==> src/rtl/trws_pkg.sv <==
// rtl/trws_pkg.sv - shared types and constants for the TRW-S sweep scheduler
// Purpose: FSM state encoding, border flag bit positions, sweep direction codes
//   and a helper that packs the four border flags.
// Ports: none (package)
package trws_pkg;

   typedef enum logic [2:0] {
      ST_IDLE      = 3'd0,
      ST_FWD       = 3'd1,
      ST_FWD_DRAIN = 3'd2,
      ST_BWD       = 3'd3,
      ST_BWD_DRAIN = 3'd4
   } state_e;

   localparam int BORDER_W     = 4;
   localparam int BR_FIRST_ROW = 3;
   localparam int BR_LAST_ROW  = 2;
   localparam int BR_FIRST_COL = 1;
   localparam int BR_LAST_COL  = 0;

   localparam logic DIR_FWD = 1'b0;
   localparam logic DIR_BWD = 1'b1;

   function automatic logic [BORDER_W-1:0] make_border(input logic first_row,
                                                       input logic last_row,
                                                       input logic first_col,
                                                       input logic last_col);
      logic [BORDER_W-1:0] b;
      b               = '0;
      b[BR_FIRST_ROW] = first_row;
      b[BR_LAST_ROW]  = last_row;
      b[BR_FIRST_COL] = first_col;
      b[BR_LAST_COL]  = last_col;
      return b;
   endfunction

endpackage

==> src/rtl/trws_sweep_scheduler_if.sv <==
// rtl/trws_sweep_scheduler_if.sv - control, memory-read, passer and write-back bundle
// Purpose: groups every non-clock/reset signal of the sweep scheduler.
// Ports (as seen from the master = scheduler):
//   in : start, num_iters, stall, valid
//   out: rd_en, rd_addr, push, sweep_dir, border, wr_en, wr_addr, wr_dir,
//        busy, done, iter_count, error
// The slave modport is the environment side (controller, memories, passer).
interface trws_sweep_scheduler_if #(
   parameter int ADDR_WIDTH = 12,
   parameter int ITER_WIDTH = 8
);
   logic                  start;
   logic [ITER_WIDTH-1:0] num_iters;
   logic                  stall;
   logic                  rd_en;
   logic [ADDR_WIDTH-1:0] rd_addr;
   logic                  push;
   logic                  sweep_dir;
   logic [3:0]            border;
   logic                  valid;
   logic                  wr_en;
   logic [ADDR_WIDTH-1:0] wr_addr;
   logic                  wr_dir;
   logic                  busy;
   logic                  done;
   logic [ITER_WIDTH-1:0] iter_count;
   logic                  error;

   modport master (
      input  start, num_iters, stall, valid,
      output rd_en, rd_addr, push, sweep_dir, border,
             wr_en, wr_addr, wr_dir, busy, done, iter_count, error
   );

   modport slave (
      output start, num_iters, stall, valid,
      input  rd_en, rd_addr, push, sweep_dir, border,
             wr_en, wr_addr, wr_dir, busy, done, iter_count, error
   );
endinterface

==> src/rtl/trws_addr_fifo.sv <==
// rtl/trws_addr_fifo.sv - synchronous FIFO holding {dir,addr} of in-flight pixels
// Purpose: remembers issued pixel addresses so passer results are written back
//   in issue order.
// Ports:
//   clk, rst      clock, asynchronous active-high reset
//   push_i        write push_data_i (ignored when full)
//   push_data_i   entry to store
//   pop_i         drop the head entry (ignored when empty)
//   pop_data_o    current head entry
//   full_o        DEPTH entries stored
//   empty_o       no entries stored
module trws_addr_fifo #(
   parameter int WIDTH = 13,
   parameter int DEPTH = 16
) (
   input  logic             clk,
   input  logic             rst,
   input  logic             push_i,
   input  logic [WIDTH-1:0] push_data_i,
   input  logic             pop_i,
   output logic [WIDTH-1:0] pop_data_o,
   output logic             full_o,
   output logic             empty_o
);
   localparam int PW = $clog2(DEPTH);

   // Pointers carry one extra wrap bit to tell full from empty.
   logic [PW:0]      wr_ptr_q;
   logic [PW:0]      rd_ptr_q;
   logic [WIDTH-1:0] mem_q [DEPTH];

   logic do_push;
   logic do_pop;

   assign do_push = push_i && !full_o;
   assign do_pop  = pop_i && !empty_o;

   assign empty_o    = (wr_ptr_q == rd_ptr_q);
   assign full_o     = (wr_ptr_q[PW] != rd_ptr_q[PW]) &&
                       (wr_ptr_q[PW-1:0] == rd_ptr_q[PW-1:0]);
   assign pop_data_o = mem_q[rd_ptr_q[PW-1:0]];

   always_ff @(posedge clk or posedge rst) begin
      if (rst) begin
         wr_ptr_q <= '0;
         rd_ptr_q <= '0;
      end else begin
         if (do_push) wr_ptr_q <= wr_ptr_q + (PW+1)'(1);
         if (do_pop)  rd_ptr_q <= rd_ptr_q + (PW+1)'(1);
      end
   end

   always_ff @(posedge clk) begin
      if (do_push) mem_q[wr_ptr_q[PW-1:0]] <= push_data_i;
   end

endmodule

==> src/rtl/trws_sweep_scheduler.sv <==
// rtl/trws_sweep_scheduler.sv - TRW-S forward/backward raster sweep scheduler
// Purpose: for num_iters iterations walks the IMG_W x IMG_H grid forward
//   (0..N-1) then backward (N-1..0), issuing memory reads, pushing pixels to the
//   message passer RD_LAT cycles later with direction/border flags, and writing
//   results back in issue order. Drains all in-flight pixels between sweeps so a
//   sweep never reads a message the previous sweep has not yet written.
// Ports:
//   clk  clock, all state on posedge
//   rst  asynchronous active-high reset
//   bus  master side of trws_sweep_scheduler_if
module trws_sweep_scheduler #(
   parameter int IMG_W        = 64,
   parameter int IMG_H        = 48,
   parameter int ADDR_WIDTH   = 12,
   parameter int ITER_WIDTH   = 8,
   parameter int RD_LAT       = 2,
   parameter int MAX_INFLIGHT = 16
) (
   input  logic                   clk,
   input  logic                   rst,
   trws_sweep_scheduler_if.master bus
);
   import trws_pkg::*;

   localparam int NPIX   = IMG_W * IMG_H;
   localparam int ROW_W  = (IMG_H > 1) ? $clog2(IMG_H) : 1;
   localparam int COL_W  = (IMG_W > 1) ? $clog2(IMG_W) : 1;
   localparam int INFL_W = $clog2(MAX_INFLIGHT) + 1;
   localparam int DLY_W  = 2 + BORDER_W;

   localparam logic [ADDR_WIDTH-1:0] LAST_ADDR = ADDR_WIDTH'(NPIX - 1);
   localparam logic [ROW_W-1:0]      LAST_ROW  = ROW_W'(IMG_H - 1);
   localparam logic [COL_W-1:0]      LAST_COL  = COL_W'(IMG_W - 1);
   localparam logic [INFL_W-1:0]     INFL_MAX  = INFL_W'(MAX_INFLIGHT);

   state_e                state_q, state_d;
   logic [ADDR_WIDTH-1:0] addr_q;
   logic [ROW_W-1:0]      row_q;
   logic [COL_W-1:0]      col_q;
   logic [INFL_W-1:0]     inflight_q;
   logic [ITER_WIDTH-1:0] iter_count_q;
   logic [ITER_WIDTH-1:0] num_iters_q;
   logic                  done_q, done_d;
   logic                  error_q;

   logic                  rd_en_q;
   logic [ADDR_WIDTH-1:0] rd_addr_q;
   logic                  rd_dir_q;
   logic [BORDER_W-1:0]   rd_border_q;
   logic [DLY_W-1:0]      dly_q [RD_LAT];

   logic                  wr_en_q;
   logic [ADDR_WIDTH-1:0] wr_addr_q;
   logic                  wr_dir_q;

   logic                  can_issue;
   logic                  issue;
   logic                  drained;
   logic                  pop_ok;
   logic                  stale_valid;
   logic                  run_start;
   logic                  load_fwd;
   logic                  load_bwd;
   logic                  iter_inc;
   logic                  issue_dir;
   logic [BORDER_W-1:0]   border_c;

   logic                  fifo_full;
   logic                  fifo_empty;
   logic [ADDR_WIDTH:0]   fifo_dout;

   // A valid with nothing queued has no address to write to; it is dropped.
   assign pop_ok      = bus.valid && !fifo_empty;
   assign stale_valid = bus.valid && fifo_empty;
   assign can_issue   = !bus.stall && (inflight_q < INFL_MAX) && !fifo_full;
   assign drained     = (inflight_q == '0) && !bus.valid;
   assign issue_dir   = (state_q == ST_BWD) ? DIR_BWD : DIR_FWD;
   assign border_c    = make_border(row_q == '0, row_q == LAST_ROW,
                                    col_q == '0, col_q == LAST_COL);

   // ---------------- FSM ----------------
   always_ff @(posedge clk or posedge rst) begin
      if (rst) state_q <= ST_IDLE;
      else     state_q <= state_d;
   end

   always_comb begin
      state_d   = state_q;
      issue     = 1'b0;
      run_start = 1'b0;
      load_fwd  = 1'b0;
      load_bwd  = 1'b0;
      iter_inc  = 1'b0;
      done_d    = 1'b0;
      case (state_q)
         ST_IDLE: begin
            if (bus.start) begin
               run_start = 1'b1;
               if (bus.num_iters != '0) begin
                  state_d  = ST_FWD;
                  load_fwd = 1'b1;
               end else begin
                  done_d = 1'b1;
               end
            end
         end
         ST_FWD: begin
            if (can_issue) begin
               issue = 1'b1;
               if (addr_q == LAST_ADDR) state_d = ST_FWD_DRAIN;
            end
         end
         ST_FWD_DRAIN: begin
            if (drained) begin
               state_d  = ST_BWD;
               load_bwd = 1'b1;
            end
         end
         ST_BWD: begin
            if (can_issue) begin
               issue = 1'b1;
               if (addr_q == '0) state_d = ST_BWD_DRAIN;
            end
         end
         ST_BWD_DRAIN: begin
            if (drained) begin
               iter_inc = 1'b1;
               if ((iter_count_q + ITER_WIDTH'(1)) == num_iters_q) begin
                  state_d = ST_IDLE;
                  done_d  = 1'b1;
               end else begin
                  state_d  = ST_FWD;
                  load_fwd = 1'b1;
               end
            end
         end
         default: state_d = ST_IDLE;
      endcase
   end

   // ---------------- run bookkeeping ----------------
   always_ff @(posedge clk or posedge rst) begin
      if (rst) begin
         iter_count_q <= '0;
         num_iters_q  <= '0;
         done_q       <= 1'b0;
         error_q      <= 1'b0;
      end else begin
         done_q <= done_d;
         if (run_start) begin
            iter_count_q <= '0;
            num_iters_q  <= bus.num_iters;
         end else if (iter_inc) begin
            iter_count_q <= iter_count_q + ITER_WIDTH'(1);
         end
         // A stale valid in the same cycle as a start still flags the error.
         if (stale_valid)    error_q <= 1'b1;
         else if (run_start) error_q <= 1'b0;
      end
   end

   // ---------------- address / row / col counters ----------------
   always_ff @(posedge clk or posedge rst) begin
      if (rst) begin
         addr_q <= '0;
         row_q  <= '0;
         col_q  <= '0;
      end else if (load_fwd) begin
         addr_q <= '0;
         row_q  <= '0;
         col_q  <= '0;
      end else if (load_bwd) begin
         addr_q <= LAST_ADDR;
         row_q  <= LAST_ROW;
         col_q  <= LAST_COL;
      end else if (issue) begin
         // Counters step past the grid edge after the final issue of a sweep;
         // the drain state reloads them before they are used again.
         if (issue_dir == DIR_FWD) begin
            addr_q <= addr_q + ADDR_WIDTH'(1);
            if (col_q == LAST_COL) begin
               col_q <= '0;
               row_q <= row_q + ROW_W'(1);
            end else begin
               col_q <= col_q + COL_W'(1);
            end
         end else begin
            addr_q <= addr_q - ADDR_WIDTH'(1);
            if (col_q == '0) begin
               col_q <= LAST_COL;
               row_q <= row_q - ROW_W'(1);
            end else begin
               col_q <= col_q - COL_W'(1);
            end
         end
      end
   end

   // ---------------- in-flight counter ----------------
   always_ff @(posedge clk or posedge rst) begin
      if (rst) begin
         inflight_q <= '0;
      end else if (issue && !pop_ok) begin
         inflight_q <= inflight_q + INFL_W'(1);
      end else if (!issue && pop_ok) begin
         inflight_q <= inflight_q - INFL_W'(1);
      end
   end

   // ---------------- read issue and push delay line ----------------
   always_ff @(posedge clk or posedge rst) begin
      if (rst) begin
         rd_en_q     <= 1'b0;
         rd_addr_q   <= '0;
         rd_dir_q    <= 1'b0;
         rd_border_q <= '0;
      end else begin
         rd_en_q <= issue;
         if (issue) begin
            rd_addr_q   <= addr_q;
            rd_dir_q    <= issue_dir;
            rd_border_q <= border_c;
         end
      end
   end

   always_ff @(posedge clk or posedge rst) begin
      if (rst) begin
         for (int i = 0; i < RD_LAT; i++) dly_q[i] <= '0;
      end else begin
         dly_q[0] <= {rd_en_q, rd_dir_q, rd_border_q};
         for (int i = 1; i < RD_LAT; i++) dly_q[i] <= dly_q[i-1];
      end
   end

   // ---------------- address queue and write-back ----------------
   trws_addr_fifo #(
      .WIDTH (ADDR_WIDTH + 1),
      .DEPTH (MAX_INFLIGHT)
   ) u_fifo (
      .clk         (clk),
      .rst         (rst),
      .push_i      (issue),
      .push_data_i ({issue_dir, addr_q}),
      .pop_i       (pop_ok),
      .pop_data_o  (fifo_dout),
      .full_o      (fifo_full),
      .empty_o     (fifo_empty)
   );

   always_ff @(posedge clk or posedge rst) begin
      if (rst) begin
         wr_en_q   <= 1'b0;
         wr_addr_q <= '0;
         wr_dir_q  <= 1'b0;
      end else begin
         wr_en_q <= pop_ok;
         if (pop_ok) {wr_dir_q, wr_addr_q} <= fifo_dout;
      end
   end

   // ---------------- outputs ----------------
   assign bus.rd_en      = rd_en_q;
   assign bus.rd_addr    = rd_addr_q;
   assign bus.push       = dly_q[RD_LAT-1][DLY_W-1];
   assign bus.sweep_dir  = dly_q[RD_LAT-1][BORDER_W];
   assign bus.border     = dly_q[RD_LAT-1][BORDER_W-1:0];
   assign bus.wr_en      = wr_en_q;
   assign bus.wr_addr    = wr_addr_q;
   assign bus.wr_dir     = wr_dir_q;
   assign bus.busy       = (state_q != ST_IDLE);
   assign bus.done       = done_q;
   assign bus.iter_count = iter_count_q;
   assign bus.error      = error_q;

endmodule

==> src/flat_wrapper.sv <==
// flat-port wrapper written by rule: the top's interface ports become plain ports
module trws_sweep_scheduler_flat import trws_pkg::*;
#(
   parameter int IMG_W        = 64,
   parameter int IMG_H        = 48,
   parameter int ADDR_WIDTH   = 12,
   parameter int ITER_WIDTH   = 8,
   parameter int RD_LAT       = 2,
   parameter int MAX_INFLIGHT = 16
)
  (clk, rst, bus_start, bus_num_iters, bus_stall, bus_valid, bus_rd_en, bus_rd_addr, bus_push, bus_sweep_dir, bus_border, bus_wr_en, bus_wr_addr, bus_wr_dir, bus_busy, bus_done, bus_iter_count, bus_error);
  trws_sweep_scheduler_if #(.ADDR_WIDTH(ADDR_WIDTH), .ITER_WIDTH(ITER_WIDTH)) bus_i ();
  input  logic clk;
  input  logic rst;
  input wire logic [$bits(bus_i.start)-1:0] bus_start;
  input wire logic [$bits(bus_i.num_iters)-1:0] bus_num_iters;
  input wire logic [$bits(bus_i.stall)-1:0] bus_stall;
  input wire logic [$bits(bus_i.valid)-1:0] bus_valid;
  output wire logic [$bits(bus_i.rd_en)-1:0] bus_rd_en;
  output wire logic [$bits(bus_i.rd_addr)-1:0] bus_rd_addr;
  output wire logic [$bits(bus_i.push)-1:0] bus_push;
  output wire logic [$bits(bus_i.sweep_dir)-1:0] bus_sweep_dir;
  output wire logic [$bits(bus_i.border)-1:0] bus_border;
  output wire logic [$bits(bus_i.wr_en)-1:0] bus_wr_en;
  output wire logic [$bits(bus_i.wr_addr)-1:0] bus_wr_addr;
  output wire logic [$bits(bus_i.wr_dir)-1:0] bus_wr_dir;
  output wire logic [$bits(bus_i.busy)-1:0] bus_busy;
  output wire logic [$bits(bus_i.done)-1:0] bus_done;
  output wire logic [$bits(bus_i.iter_count)-1:0] bus_iter_count;
  output wire logic [$bits(bus_i.error)-1:0] bus_error;
  assign bus_i.start = bus_start;
  assign bus_i.num_iters = bus_num_iters;
  assign bus_i.stall = bus_stall;
  assign bus_i.valid = bus_valid;
  assign bus_rd_en = bus_i.rd_en;
  assign bus_rd_addr = bus_i.rd_addr;
  assign bus_push = bus_i.push;
  assign bus_sweep_dir = bus_i.sweep_dir;
  assign bus_border = bus_i.border;
  assign bus_wr_en = bus_i.wr_en;
  assign bus_wr_addr = bus_i.wr_addr;
  assign bus_wr_dir = bus_i.wr_dir;
  assign bus_busy = bus_i.busy;
  assign bus_done = bus_i.done;
  assign bus_iter_count = bus_i.iter_count;
  assign bus_error = bus_i.error;
  trws_sweep_scheduler #(.IMG_W(IMG_W), .IMG_H(IMG_H), .ADDR_WIDTH(ADDR_WIDTH), .ITER_WIDTH(ITER_WIDTH), .RD_LAT(RD_LAT), .MAX_INFLIGHT(MAX_INFLIGHT)) u_core (.clk(clk), .rst(rst), .bus(bus_i));
endmodule
==> config.mk <==
export PLATFORM = ihp-sg13g2
export DESIGN_NAME = trws_sweep_scheduler_flat
export DESIGN_NICKNAME = d
export VERILOG_FILES = /design/src/rtl/trws_pkg.sv /design/src/rtl/trws_sweep_scheduler_if.sv /design/src/rtl/trws_addr_fifo.sv /design/src/rtl/trws_sweep_scheduler.sv /design/src/flat_wrapper.sv
export SDC_FILE = /design/constraint.sdc
export NUM_CORES = 1
export LEC_CHECK = 0
export BUFFER_PORTS_ARGS = -buffer_cell sg13g2_buf_2
export CORE_MARGIN = 17
export CORE_UTILIZATION = 45
export DETAILED_ROUTE_END_ITERATION = 8
export PLACE_DENSITY_LB_ADDON = 0.05
export SLEW_MARGIN = 40
export SYNTH_ARGS = -nofsm -noshare
export SYNTH_HDL_FRONTEND = slang
export SYNTH_SLANG_ARGS = --single-unit
export TNS_END_PERCENT = 100
==> constraint.sdc <==
create_clock -name clk -period 6.4 [get_ports clk]
set_input_delay 0.96 -clock clk [delete_from_list [all_inputs] [get_ports clk]]
set_output_delay 0.96 -clock clk [all_outputs]
set_load 0.01 [all_outputs]
Yosys cells after proc, flatten, opt, wreduce, memory -nomap -nowiden:

Memories as Yosys holds them, arrays and structs flattened. A register that Yosys moved wholly into a read port is not among the register bits.
Cells that the tools add are included.

* add/sub/neg operators: 11
* multipliers: 0
* divide/modulo/power cells: 0
* $lt $le $gt $ge: 1
* equal/unequal tests: 20
* shift operators: 0
* multiplexer cells: 52
* bitwise gates (word level): 0
* reductions and logical operators: 31

Operator list (number)
* $mux W6: 12
* $mux W12: 4
* $mux W3: 8
* $mux W1: 21
* $mux W8: 2
* $add A5 B1 Y5 const B: 3
* $pmux W3 S5: 1
* $add A12 B1 Y12 const B: 1
* $add A6 B1 Y6 const B: 2
* $eq A12 B12 Y1 const B: 1
* $eq A6 B6 Y1 const B: 2
* $logic_not A12 Y1: 1
* $logic_not A6 Y1: 2
* $ne A2 B1 Y1 const B: 6
* $sub A12 B1 Y12 const B: 1
* $sub A6 B1 Y6 const B: 2
* $logic_and A1 B1 Y1: 10
* $mux W5: 2
* $add A8 B1 Y8 const B: 1
* $eq A8 B8 Y1: 1
* $reduce_and A8 Y1: 1
* $reduce_bool A8 Y1: 1
* $eq A3 B2 Y1 const B: 2
* $logic_not A1 Y1: 6
* 17 further kinds: 22

* register bits after elaboration: 91
* latch bits: 0
* bits in writable memories: 208
* ROM bits: 0
* output and inout bits: 44
* logic and storage cells: 134
* memories: 1

Memories
* u_core.u_fifo.mem_q: words 16, width 13, read ports 1, clocked after memory_dff 1, wr ports 1, line trws_addr_fifo.sv:30 `logic [WIDTH-1:0] mem_q [DEPTH];`

Logic depth before layout (Yosys ltp):

Gate-level depths: netlist of run 1.

* depth after elaboration: 10
* gate-level depth with buffers: 12

By module:

A second synthesis of run 1 with hierarchy kept.

* cells, all modules: 1216
* area total of the unflattened synthesis: 27796.2 um^2

By module, submodules not included
* trws_addr_fifo: instances 1, cells each 726, area each 18862.3 um^2
* trws_sweep_scheduler: instances 1, cells each 490, area each 8933.8 um^2

Least setup slack after synthesis of run 1:

OpenSTA, ideal clock, no wires.

* kind: input to register
* start point: input port bus_stall
* end point: memory u_core.u_fifo.mem_q[7][10]
* data arrival time: 1.963 ns
* data required time: 6.278 ns
* slack: 4.315 ns
* cell stages on the path: 10
* buffers on the path: 3
* cell sequence: or2_1 -> a21oi_2 -> nand2_1 -> buf_4 -> inv_4 -> nand3_1 -> buf_4 -> nor2_2 -> buf_2 -> mux2_1

* word-level cells in the longest chain between the ends: 8

Ends and longest elaborated chain
* from (decl): line flat_wrapper.sv:17 `input wire logic [$bits(bus_i.stall)-1:0] bus_stall;`
* $logic_not A1 Y1: line trws_sweep_scheduler.sv:75 `assign can_issue = !bus.stall && (inflight_q < INFL_MAX) && !fifo_full;`
* $logic_and A1 B1 Y1 (2 in series): line trws_sweep_scheduler.sv:75
* $mux W1: line trws_sweep_scheduler.sv:108, trws_sweep_scheduler.sv:120
* $mux W1
* $logic_and A1 B1 Y1: line trws_addr_fifo.sv:35 `assign do_push = push_i && !full_o;`
* $mux W1: line trws_addr_fifo.sv:54 `if (do_push) mem_q[wr_ptr_q[PW-1:0]] <= push_data_i;`
* $mux W1 (not written as such): line trws_addr_fifo.sv:54
* to (decl): line trws_addr_fifo.sv:30

No other way between the ends.

Worst setup path after layout of run 1:

* start point: input port bus_stall
* end point: memory u_core.u_fifo.mem_q[15][4]

Same word-level chain as after synthesis.

==> results by group, run 1 <==
Status
  – Status: finished, final reports clean

Critical path
  – CP required: roughly 6.6 ns
  – Crit path kind: in -> reg
  – Type of element capturing the critical path: flip-flop
  – Worst endpoint data arrival time: 2.67 ns
  – Maximum fanout along the worst path: 8
  – Startpoint type of the worst setup path: primary input

Global route
  – Total Routing Usage GR: just under 8%
  – GR Layer Usage Metal3: ~14%
  – Maximum number of pins on one net before global-route repair: 9
  – Antenna violations before repair: 0
  – Metal2 track demand over resource: 18.2%
  – Wire length of the first global-routing pass: ~70000 um
  – Congestion Overflow GR: 0
  – Via count of the first global-routing pass: between 9000 and 10000
  – Metal4 demand-to-capacity share in global routing: less than 1%
  – Top Usage Layer GRT: Metal2

Power and ir drop
  – Peak supply drop: between 1.5 and 2 mV
  – Leakage power summed over all cells: 1900 nW
  – P per Cell Area: 184 mW/mm2
  – Total power consumption of the routed design: 5.63 mW

Die
  – Site Rows: between 60 and 70
  – Core Area: roughly 0.058 mm2
  – Overall die area: roughly 0.077 mm2
  – Starting Density: between 40% and 50%
  – Boundary Pins: 57
  – Tapcells inserted: 0
  – Floorplan die width: 278 um
  – Overall die height: between 200 and 300 um

Clocking
  – CTS sink cnt: roughly 310
  – H-Tree Level Count: 3
  – Clk Latency, worst-skew pair: just over 0.3 ns
  – Clock transition at the registers of the reported paths: 0.03 ns
  – Count of hold buffers inserted by post-cts repair: 0
  – # resized after CTS: 0
  – Clock Path Buffers: 3
  – Number of clock buffers inserted by TritonCTS: between 40 and 50
  – Clock tree from TritonCTS: done
  – CTS root buf: sg13g2_buf_8
  – Setup fix buffers added after clock tree synthesis: 0

Layout
  – Fill cell total of the finished layout: 2986
  – Sequential standard cell area: 0.0153 mm2
  – Area grow syn2layout: 14.4%
  – ANT cells: 0
  – Combined area of the multi-input logic cells: ~0.010 mm2
  – Proportion of layout cells with a drive suffix above 1: 9.29%
  – Total Nets Final: roughly 1400

Synthesis
  – Post-synth top cells: sg13g2_dfrbpq_1, sg13g2_mux2_1, sg13g2_buf_1
  – Synth cell types: 40
  – Portion of synthesized cell area occupied by the leading cell type: between 50 and 60%
  – Most frequent cell after synthesis: sg13g2_dfrbpq_1
  – Biggest area contributors in the synthesized netlist: sg13g2_dfrbpq_1, sg13g2_mux2_1, sg13g2_mux4_1, sg13g2_buf_1, sg13g2_xnor2_1
  – Most used DFF post-synth: sg13g2_dfrbpq_1
  – Ys Warns: 1
  – Post-Synthesis Cells: approximately 1100
  – Portion of the post-synthesis area used by sequential elements: 57.2%
  – Mean Syn Cell Area: 24.9 um2
  – Cell area after synthesis: ~0.027 mm2
  – Library cell with the largest summed area after synthesis: sg13g2_dfrbpq_1
  – Number of register bits inferred by synthesis: approximately 310

Flow run
  – Max-capacitance violation count: 0

STA
  – Achievable Freq: 402 MHz
  – Final Cycle Share: 38.8%
  – Max-fanout violation count: 0
  – Max-Slew Margin vs Limit: between 80% and 90%
  – Total negative slack for setup checks: 0 ns
  – Slew of the pin with the lowest slew margin: 0.472 ns
  – Final min period: ~2.5 ns
  – Hold violation count in the final report: 0
  – RSZ-0062 raised after global routing: no
  – Number of setup violations in the final report: 0
  – Worst Clk Skew: 0.00891 ns
  – Number of pins exceeding their max-slew limit in the final report: 0

Route
  – Via count of the routed design: 8626
  – Iteration-0 DRC Markers: between 300 and 400
  – Final routed wire length divided by cell count: 33.2 um
  – Final routed DRC violation total: 0
  – First-pass iteration count of the detailed router: 4
  – Average via count per standard cell: just over 6
  – Post-route antenna net violation count: 0
  – Drt total wl: roughly 46000 um

Placed design
  – Buffers on Ports: 56
  – Routability-driven placement congestion ratio: roughly 0.47
  – HPWL Detailed: around 34000 um

Hold path
  – Min-Delay Path Class: reg -> reg
==> sequential cells by signal, summed over array words and instances, names as in the netlist, 5 cells and up <==
register and flops:
u_core.u_fifo.rd_ptr_q 5, u_core.bus.rd_addr 12, u_core.u_fifo.mem_q 208, u_core.row_q 6, u_core.inflight_q 5, u_core.bus.wr_addr 12
u_core.bus.iter_count 8, u_core.num_iters_q 8, u_core.addr_q 12, u_core.col_q 6, u_core.u_fifo.wr_ptr_q 5, u_core.dly_q 6
==> path summary, 6_finish.rpt <==
kind                                           start                         end  slack, ns  cells after the start
max                                        bus_stall  u_core.u_fifo.mem_q[15][4]       3.91                      9
max reg2reg                u_core.u_fifo.rd_ptr_q[1]  u_core.u_fifo.mem_q[15][4]       4.09                      9
min in group asynchronous                        rst      u_core.bus.rd_addr[11]       1.07                      3
min                                 u_core.dly_q[10]        u_core.bus.sweep_dir       0.19                      0
max in group asynchronous                        rst            u_core.addr_q[7]       4.57                      6
min reg2reg                         u_core.dly_q[10]        u_core.bus.sweep_dir       0.19                      0
==> cells in the final DEF (no fill, tap or decap), types with 8 or more instances in the layout <==
| cell type | Yosys | layout |
|---|---|---|
| sg13g2_buf_8 | 4 | 9 |
| sg13g2_mux4_1 | 65 | 65 |
| sg13g2_a21oi_1 | 37 | 37 |
| sg13g2_nor2_1 | 32 | 32 |
| sg13g2_nor3_1 | 19 | 19 |
| sg13g2_and3_1 | 8 | 8 |
| sg13g2_mux2_1 | 244 | 244 |
| sg13g2_buf_2 | 20 | 56 |
| sg13g2_dfrbpq_1 | 312 | 312 |
| sg13g2_nand3_1 | 17 | 17 |
| sg13g2_nor2_2 | 9 | 9 |
| sg13g2_nand2b_1 | 15 | 15 |
| sg13g2_nand2_1 | 23 | 23 |
| sg13g2_buf_16 | 0 | 40 |
| sg13g2_and4_1 | 8 | 8 |
| sg13g2_nor4_1 | 18 | 18 |
| sg13g2_o21ai_1 | 33 | 33 |
| sg13g2_inv_1 | 12 | 12 |
| sg13g2_xor2_1 | 17 | 17 |
| sg13g2_buf_1 | 74 | 118 |
| sg13g2_xnor2_1 | 30 | 30 |
| sg13g2_nand4_1 | 11 | 11 |
| sg13g2_tiehi | 1 | 208 |
==> power breakdown <==
group / internal (mW) / total (mW) / switching [mW]
combinational: 0.634 / 1.02 / 0.389
sequential: 2.92 / 3.03 / 0.110
clock: 1.01 / 1.57 / 0.562
total: 4.56 / 5.63 / 1.06
==> cell type report <==
cell class / instances / share of cell area [%]
clock buffers: 49 / 6.63
inverters: 13 / 0.249
multi-input cells: 632 / 33.7
flip-flops and latches: 312 / 50.0
tie cells: 208 / 4.94
repair buffers: 174 / 4.47
==> cell families after synthesis <==
| kind of cell | count (synthesis) | share of synthesized area, % |
|---|---|---|
| multiplexers | 309 | 25.9 |
| AO/OA/AOI/OAI | 85 | 3.08 |
| buffers and inverters | 127 | 4.20 |
| AND/OR/NAND/NOR | 191 | 7.05 |
| XOR/XNOR | 47 | 2.55 |
| flip-flops | 312 | 57.2 |
| other | 1 | 0.0272 |
==> through the flow <==
step	setup slack, ns	std cells	util, %	hold WS, ns	area [um2]
finish	3.91	1388	52.8	0.192	30600
floorplan	3.44	1279	-	0.184	28200
global placement	3.60	1339	49.3	0.184	28500
CTS	3.90	1388	52.8	0.192	30600
detailed placement	3.57	1339	49.3	0.184	28500
global route	3.79	1388	52.8	0.197	30600
==> critical path: stages <==
cell and delay (ns):
sg13g2_buf_2 0.06, sg13g2_or2_1 0.10, sg13g2_a21oi_2 0.10, sg13g2_nand2_1 0.23, sg13g2_inv_4 0.06, sg13g2_nand3_1 0.26, sg13g2_nor2_2 0.35, sg13g2_buf_1 0.33
sg13g2_mux2_1 0.22
==> layer usage <==
metal	wire (um)	part of all wire, %	vias up
Metal5	0	0	-
Metal2	23700	51	3956
Metal3	21900	48	58
Metal1	-	-	4612
Metal4	478	1.0	0
Power figures use the tool's default switching activity.
==> run 2, diff against run 1 <==
Clock period 6.4 ns to 2.3 ns, I/O delays scaled along.
==> results by group, run 2 (synthesized netlist as in run 1, its figures left out) <==
STA
  – Number of pins exceeding their max-slew limit in the final report: 0 (unchanged)
  – RSZ-0062 raised after global routing: no
  – Final Hold Slack: 0.191 ns (-0.00129 ns)
  – Hold violation count in the final report: 0 (unchanged)
  – Final min period: 2.06 ns
  – Achievable Freq: 486 MHz
  – Max-fanout violation count: 0 (unchanged)
  – Total negative slack for setup checks: 0 ns (unchanged)
  – Final Cycle Share: 89.4%
  – Slew of the pin with the lowest slew margin: 0.449 ns (-0.0231 ns)
  – Number of setup violations in the final report: 0 (unchanged)
  – Worst Clk Skew: 0.00915 ns (+0.000242 ns)
  – Max-Slew Margin vs Limit: 82.1% (+0.92 points)

Critical path
  – Cells traversed along the worst timing path: and3_2 -> nand3_1 -> nor4_1 -> nor4_1 -> a221oi_1 -> o21ai_1 -> buf_1 -> buf_1 -> nor3_2
  – Startpoint type of the worst setup path: flip-flop
  – CP required: 2.48 ns (-4.10 ns)
  – CP max stage delay: 0.32 ns (-0.03 ns)
  – Maximum fanout along the worst path: 8 (unchanged)
  – Crit path kind: reg -> reg
  – Cell family with most CP delay: simple AND/OR/NAND/NOR gates
  – Worst endpoint data arrival time: 2.23 ns (-0.44 ns)
  – Type of element capturing the critical path: flip-flop
  – Buffering stage count on the worst path with inverters included: 2 (-1)
  – Master of the slowest instance on the critical path: sg13g2_a221oi_1

Layout
  – Final Core Density: 53.2% (+0.40 points)
  – Proportion of layout cells with a drive suffix above 1: 10.7% (+1.4 points)
  – Total Nets Final: 1413 (+0.78%)
  – Flip-flop count of the largest register after layout: 208 (unchanged)
  – ANT cells: 0 (unchanged)
  – Area grow syn2layout: 15.3%
  – Leading cell type in the layout, fill and taps excluded: sg13g2_dfrbpq_1
  – Highest-count cells in the layout ignoring fill and taps: sg13g2_dfrbpq_1, sg13g2_mux2_1, sg13g2_tiehi, sg13g2_buf_1, sg13g2_buf_2

Clocking
  – Setup fix buffers added after clock tree synthesis: 0 (unchanged)
  – Count of hold buffers inserted by post-cts repair: 0 (unchanged)
  – CTS sink cnt: 312 (unchanged)
  – Clk Latency, worst-skew pair: 0.31 ns (about the same)
  – H-Tree Level Count: 3 (unchanged)
  – Clock transition at the registers of the reported paths: 0.03 ns (about the same)
  – # resized after CTS: 0 (unchanged)
  – Clock Path Buffers: 3 (unchanged)
  – Clock tree from TritonCTS: done
  – Number of clock buffers inserted by TritonCTS: 48 (unchanged)
  – CTS root buf: sg13g2_buf_8

Global route
  – Antenna violations before repair: 0 (unchanged)
  – Metal2 track demand over resource: 18.2% (-0.028 points)
  – Maximum number of pins on one net before global-route repair: 9 (unchanged)
  – Metal4 demand-to-capacity share in global routing: 0.0167% (+0.011 points)
  – Congestion Overflow GR: 0 (unchanged)
  – Via count of the first global-routing pass: 9467 (-1.5%)
  – Total Routing Usage GR: 8.08% (+0.15 points)
  – Top Usage Layer GRT: Metal2
  – GR Layer Usage Metal3: 14.4% (+0.57 points)
  – Wire length of the first global-routing pass: 71300 um (+1.3%)

Route
  – Average via count per standard cell: 6.19 (-0.38%)
  – First-pass iteration count of the detailed router: 4 (unchanged)
  – Metal2 WL: 24000 um (+1.3%)
  – Final routed DRC violation total: 0 (unchanged)
  – Routed length on Metal4: 312 um (-35%)
  – DR WL Metal3: 23000 um (+5.1%)
  – Iteration-0 DRC Markers: 268 (-20%)
  – Drt total wl: 47300 um (+2.8%)
  – Final routed wire length divided by cell count: 33.8 um (+2.0%)
  – Post-route antenna net violation count: 0 (unchanged)
  – Via count of the routed design: 8661 (+0.41%)

Power and ir drop
  – Peak supply drop: 8.31 mV (+320%)
  – P per Cell Area: 510 mW/mm2 (+180%)
  – Leakage power summed over all cells: 1890 nW (-0.52%)

Die
  – Boundary Pins: 57 (unchanged)
  – Site Rows: 63 (unchanged)
  – Overall die height: 278 um (unchanged)
  – Overall die area: 0.0771 mm2 (unchanged)
  – Floorplan die width: 278 um (unchanged)
  – Tapcells inserted: 0 (unchanged)
  – Core Area: 0.0578 mm2 (unchanged)
  – Starting Density: 46.2% (unchanged)

Status
  – Status: finished, final reports clean

Hold path
  – Min-Delay Path Class: reg -> reg

Placed design
  – Routability-driven placement congestion ratio: 0.468 (+0.32%)
  – Buffers on Ports: 56 (unchanged)
  – HPWL Detailed: 34100 um (+1.3%)

Flow run
  – Max-capacitance violation count: 0 (unchanged)
[run 2: path summary, 6_finish.rpt]
kind	from	end	slack (ns)	cells past startpoint
hold / removal	u_core.dly_q[9]	u_core.bus.border[3]	0.19	0
max in group asynchronous	rst	u_core.col_q[0]	1.33	5
min in group asynchronous	rst	u_core.inflight_q[4]	0.31	2
hold reg to reg	u_core.dly_q[9]	u_core.bus.border[3]	0.19	0
setup reg to reg	u_core.bus.iter_count[1]	u_core.addr_q[10]	0.24	9
setup / recovery	u_core.bus.iter_count[1]	u_core.addr_q[10]	0.24	9
[run 2: per-stage QoR]
step                      instance area [um2]  setup WS (ns)  cells  power (mW)
after floorplan                         28200          0.743   1279        10.8
after CTS                               30800          0.197   1399        15.8
final                                   30800          0.244   1399        15.7
after global routing                    30800         0.0218   1399        16.2
after detailed placement                28800          0.218   1350        11.4
after global placement                  28800          0.236   1350        11.4
[run 2: area by class of cell]
cell class	count	area, um2
Clock buffer	49	2030
Fill cell	2974	27100
Inverter	13	78.0
Multi-Input combinational cell	632	10300
Sequential cell	312	15300
Tie cell	208	1510
Timing Repair Buffer	185	1590
[run 2: metal layers]
| metal | share of wire [%] | vias to the layer above |
|---|---|---|
| Metal2 | 51 | 3959 |
| Metal4 | 0.66 | 2 |
| Metal5 | 0.089 | - |
| Metal1 | - | 4639 |
| Metal3 | 49 | 61 |
[run 2: power by group]
group	internal (mW)	total (mW)	switching [mW]
Sequential	8.13	8.41	0.278
Combinational	1.78	2.92	1.14
Clock	2.81	4.36	1.55
==> run 3, diff against run 2 <==
Settings changed: HOLD_SLACK_MARGIN set to 0.12, RECOVER_POWER set to 50.
==> results by group, run 3 (synthesized netlist as in run 1, its figures left out) <==
Status
  – Status: finished, final reports clean

Layout
  – Highest-count cells in the layout ignoring fill and taps: sg13g2_dfrbpq_1, sg13g2_mux2_1, sg13g2_tiehi, sg13g2_buf_1, sg13g2_mux4_1
  – Flip-flop count of the largest register after layout: 208 (unchanged)
  – ANT cells: 0 (unchanged)
  – Total Nets Final: 1413 (unchanged)
  – Fill cell total of the finished layout: 2994 (+0.67%)
  – Area grow syn2layout: 14.9%
  – Final Core Density: 53.0% (-0.19 points)
  – Leading cell type in the layout, fill and taps excluded: sg13g2_dfrbpq_1
  – Proportion of layout cells with a drive suffix above 1: 7.01% (-3.6 points)

Clocking
  – CTS root buf: sg13g2_buf_8
  – # resized after CTS: 0 (unchanged)
  – Clk Latency, worst-skew pair: 0.31 ns (about the same)
  – Setup fix buffers added after clock tree synthesis: 0 (unchanged)
  – Clock transition at the registers of the reported paths: 0.03 ns (about the same)
  – H-Tree Level Count: 3 (unchanged)
  – CTS sink cnt: 312 (unchanged)
  – Number of clock buffers inserted by TritonCTS: 48 (unchanged)
  – Clock Path Buffers: 3 (unchanged)
  – Clock tree from TritonCTS: done
  – Count of hold buffers inserted by post-cts repair: 0 (unchanged)

Die
  – Core Area: 0.0578 mm2 (unchanged)
  – Tapcells inserted: 0 (unchanged)
  – Overall die area: 0.0771 mm2 (unchanged)
  – Starting Density: 46.2% (unchanged)
  – Floorplan die width: 278 um (unchanged)
  – Site Rows: 63 (unchanged)
  – Overall die height: 278 um (unchanged)
  – Boundary Pins: 57 (unchanged)

Global route
  – Wire length of the first global-routing pass: 71300 um (unchanged)
  – Total Routing Usage GR: 8.08% (unchanged)
  – Antenna violations before repair: 0 (unchanged)
  – Via count of the first global-routing pass: 9467 (unchanged)
  – Maximum number of pins on one net before global-route repair: 9 (unchanged)
  – Congestion Overflow GR: 0 (unchanged)

Route
  – Post-route antenna net violation count: 0 (unchanged)
  – Via count of the routed design: 8654 (-0.081%)
  – Final routed DRC violation total: 0 (unchanged)
  – Iteration-0 DRC Markers: 266 (-0.75%)
  – First-pass iteration count of the detailed router: 4 (unchanged)
  – Average via count per standard cell: 6.19 (about the same)
  – Final routed wire length divided by cell count: 33.9 um (+0.11%)
  – Drt total wl: 47400 um (+0.11%)

Placed design
  – HPWL Detailed: 34100 um (unchanged)
  – Buffers on Ports: 56 (unchanged)
  – Routability-driven placement congestion ratio: 0.468 (unchanged)

Power and ir drop
  – Peak supply drop: 12.0 mV (+45%)
  – P per Cell Area: 510 mW/mm2 (+0.18%)
  – Leakage power summed over all cells: 1890 nW (about the same)

Critical path
  – Master of the slowest instance on the critical path: sg13g2_nand2b_1
  – Type of element capturing the critical path: flip-flop
  – Maximum fanout along the worst path: 8 (unchanged)
  – Startpoint type of the worst setup path: flip-flop
  – Buffering stage count on the worst path with inverters included: 2 (unchanged)
  – CP max stage delay: 0.41 ns (+0.09 ns)
  – Crit path kind: reg -> reg
  – Cells traversed along the worst timing path: xnor2_1 -> and4_1 -> a21oi_1 -> nand2_1 -> inv_1 -> nand3_1 -> nand2b_1 -> buf_4 -> mux2_1
  – CP required: 2.49 ns (about the same)
  – Cell family with most CP delay: simple AND/OR/NAND/NOR gates
  – Worst endpoint data arrival time: 2.24 ns (about the same)

STA
  – Max-Slew Margin vs Limit: 82.0% (about the same)
  – Total negative slack for setup checks: 0 ns (unchanged)
  – Achievable Freq: 487 MHz (about the same)
  – Final Cycle Share: 89.3% (about the same)
  – Final min period: 2.05 ns (-0.000898 ns)
  – RSZ-0062 raised after global routing: no
  – Max-fanout violation count: 0 (unchanged)
  – Final Hold Slack: 0.191 ns (+0.0000430 ns)
  – Number of pins exceeding their max-slew limit in the final report: 0 (unchanged)
  – Worst Clk Skew: 0.00883 ns (-0.000321 ns)
  – Slew of the pin with the lowest slew margin: 0.450 ns (+0.00116 ns)
  – Number of setup violations in the final report: 0 (unchanged)
  – Hold violation count in the final report: 0 (unchanged)

Flow run
  – Max-capacitance violation count: 0 (unchanged)

Hold path
  – Min-Delay Path Class: reg -> reg
run 3: changes by cell type in the layout (fill, tap and decap cells not counted):
cell,before,now
sg13g2_buf_1,110,156
sg13g2_nand2b_2,4,2
sg13g2_inv_4,1,0
sg13g2_nand2b_1,15,17
sg13g2_buf_2,66,20
sg13g2_a21oi_2,1,0
sg13g2_inv_2,1,0
sg13g2_inv_1,11,13
sg13g2_a21oi_1,37,38
run 3: final cells by class:
cell class / instances / area [um2] / area share [%]
timing repair buffer: 185 / 1510 / 4.92
clock buffer: 49 / 2030 / 6.61
inverter: 13 / 70.8 / 0.231
multi-input combinational: 632 / 10300 / 33.5
sequential: 312 / 15300 / 49.8
tie: 208 / 1510 / 4.92
run 3: worst reg2reg max path: stages (launching register included):
cell and delay, ns:
sg13g2_dfrbpq_1 0.26, sg13g2_xnor2_1 0.13, sg13g2_and4_1 0.12, sg13g2_a21oi_1 0.19
sg13g2_nand2_1 0.10, sg13g2_inv_1 0.10, sg13g2_nand3_1 0.24, sg13g2_nand2b_1 0.41
sg13g2_buf_4 0.23, sg13g2_mux2_1 0.15
run 3: through the flow:
stage / total power [mW] / area (um2) / instances / worst slack (ns)
6_report: 15.7 / 30700 / 1399 / 0.245
5_1_grt: 16.2 / 30700 / 1399 / 0.0226
4_1_cts: 15.8 / 30800 / 1399 / 0.197
3_5_place_dp: 11.4 / 28800 / 1350 / 0.218
3_3_place_gp: 11.4 / 28800 / 1350 / 0.236
2_1_floorplan: 10.8 / 28200 / 1279 / 0.743
run 3: path summary, 6_finish.rpt:
check                      cells past startpoint                   endpoint                       from  slack [ns]
max in group asynchronous                      5            u_core.col_q[0]                        rst        1.17
setup reg to reg                               9  u_core.u_fifo.mem_q[2][8]  u_core.u_fifo.wr_ptr_q[3]        0.25
setup / recovery                               9  u_core.u_fifo.mem_q[2][8]  u_core.u_fifo.wr_ptr_q[3]        0.25
hold reg to reg                                0       u_core.bus.border[3]            u_core.dly_q[9]        0.19
hold / removal                                 0       u_core.bus.border[3]            u_core.dly_q[9]        0.19
min in group asynchronous                      2       u_core.inflight_q[4]                        rst        0.39
run 3: power breakdown:
group / internal, mW / total, mW / switching [mW]
clock: 2.81 / 4.36 / 1.55
sequential: 8.13 / 8.41 / 0.278
combinational: 1.76 / 2.89 / 1.13
run 3: routing by layer:
metal	up-vias	GRT usage [%]	wire, um
Metal5	-	0	0
Metal1	4638	-	-
Metal3	54	14.4	23000
Metal2	3962	18.2	24100
Metal4	0	0.0167	213
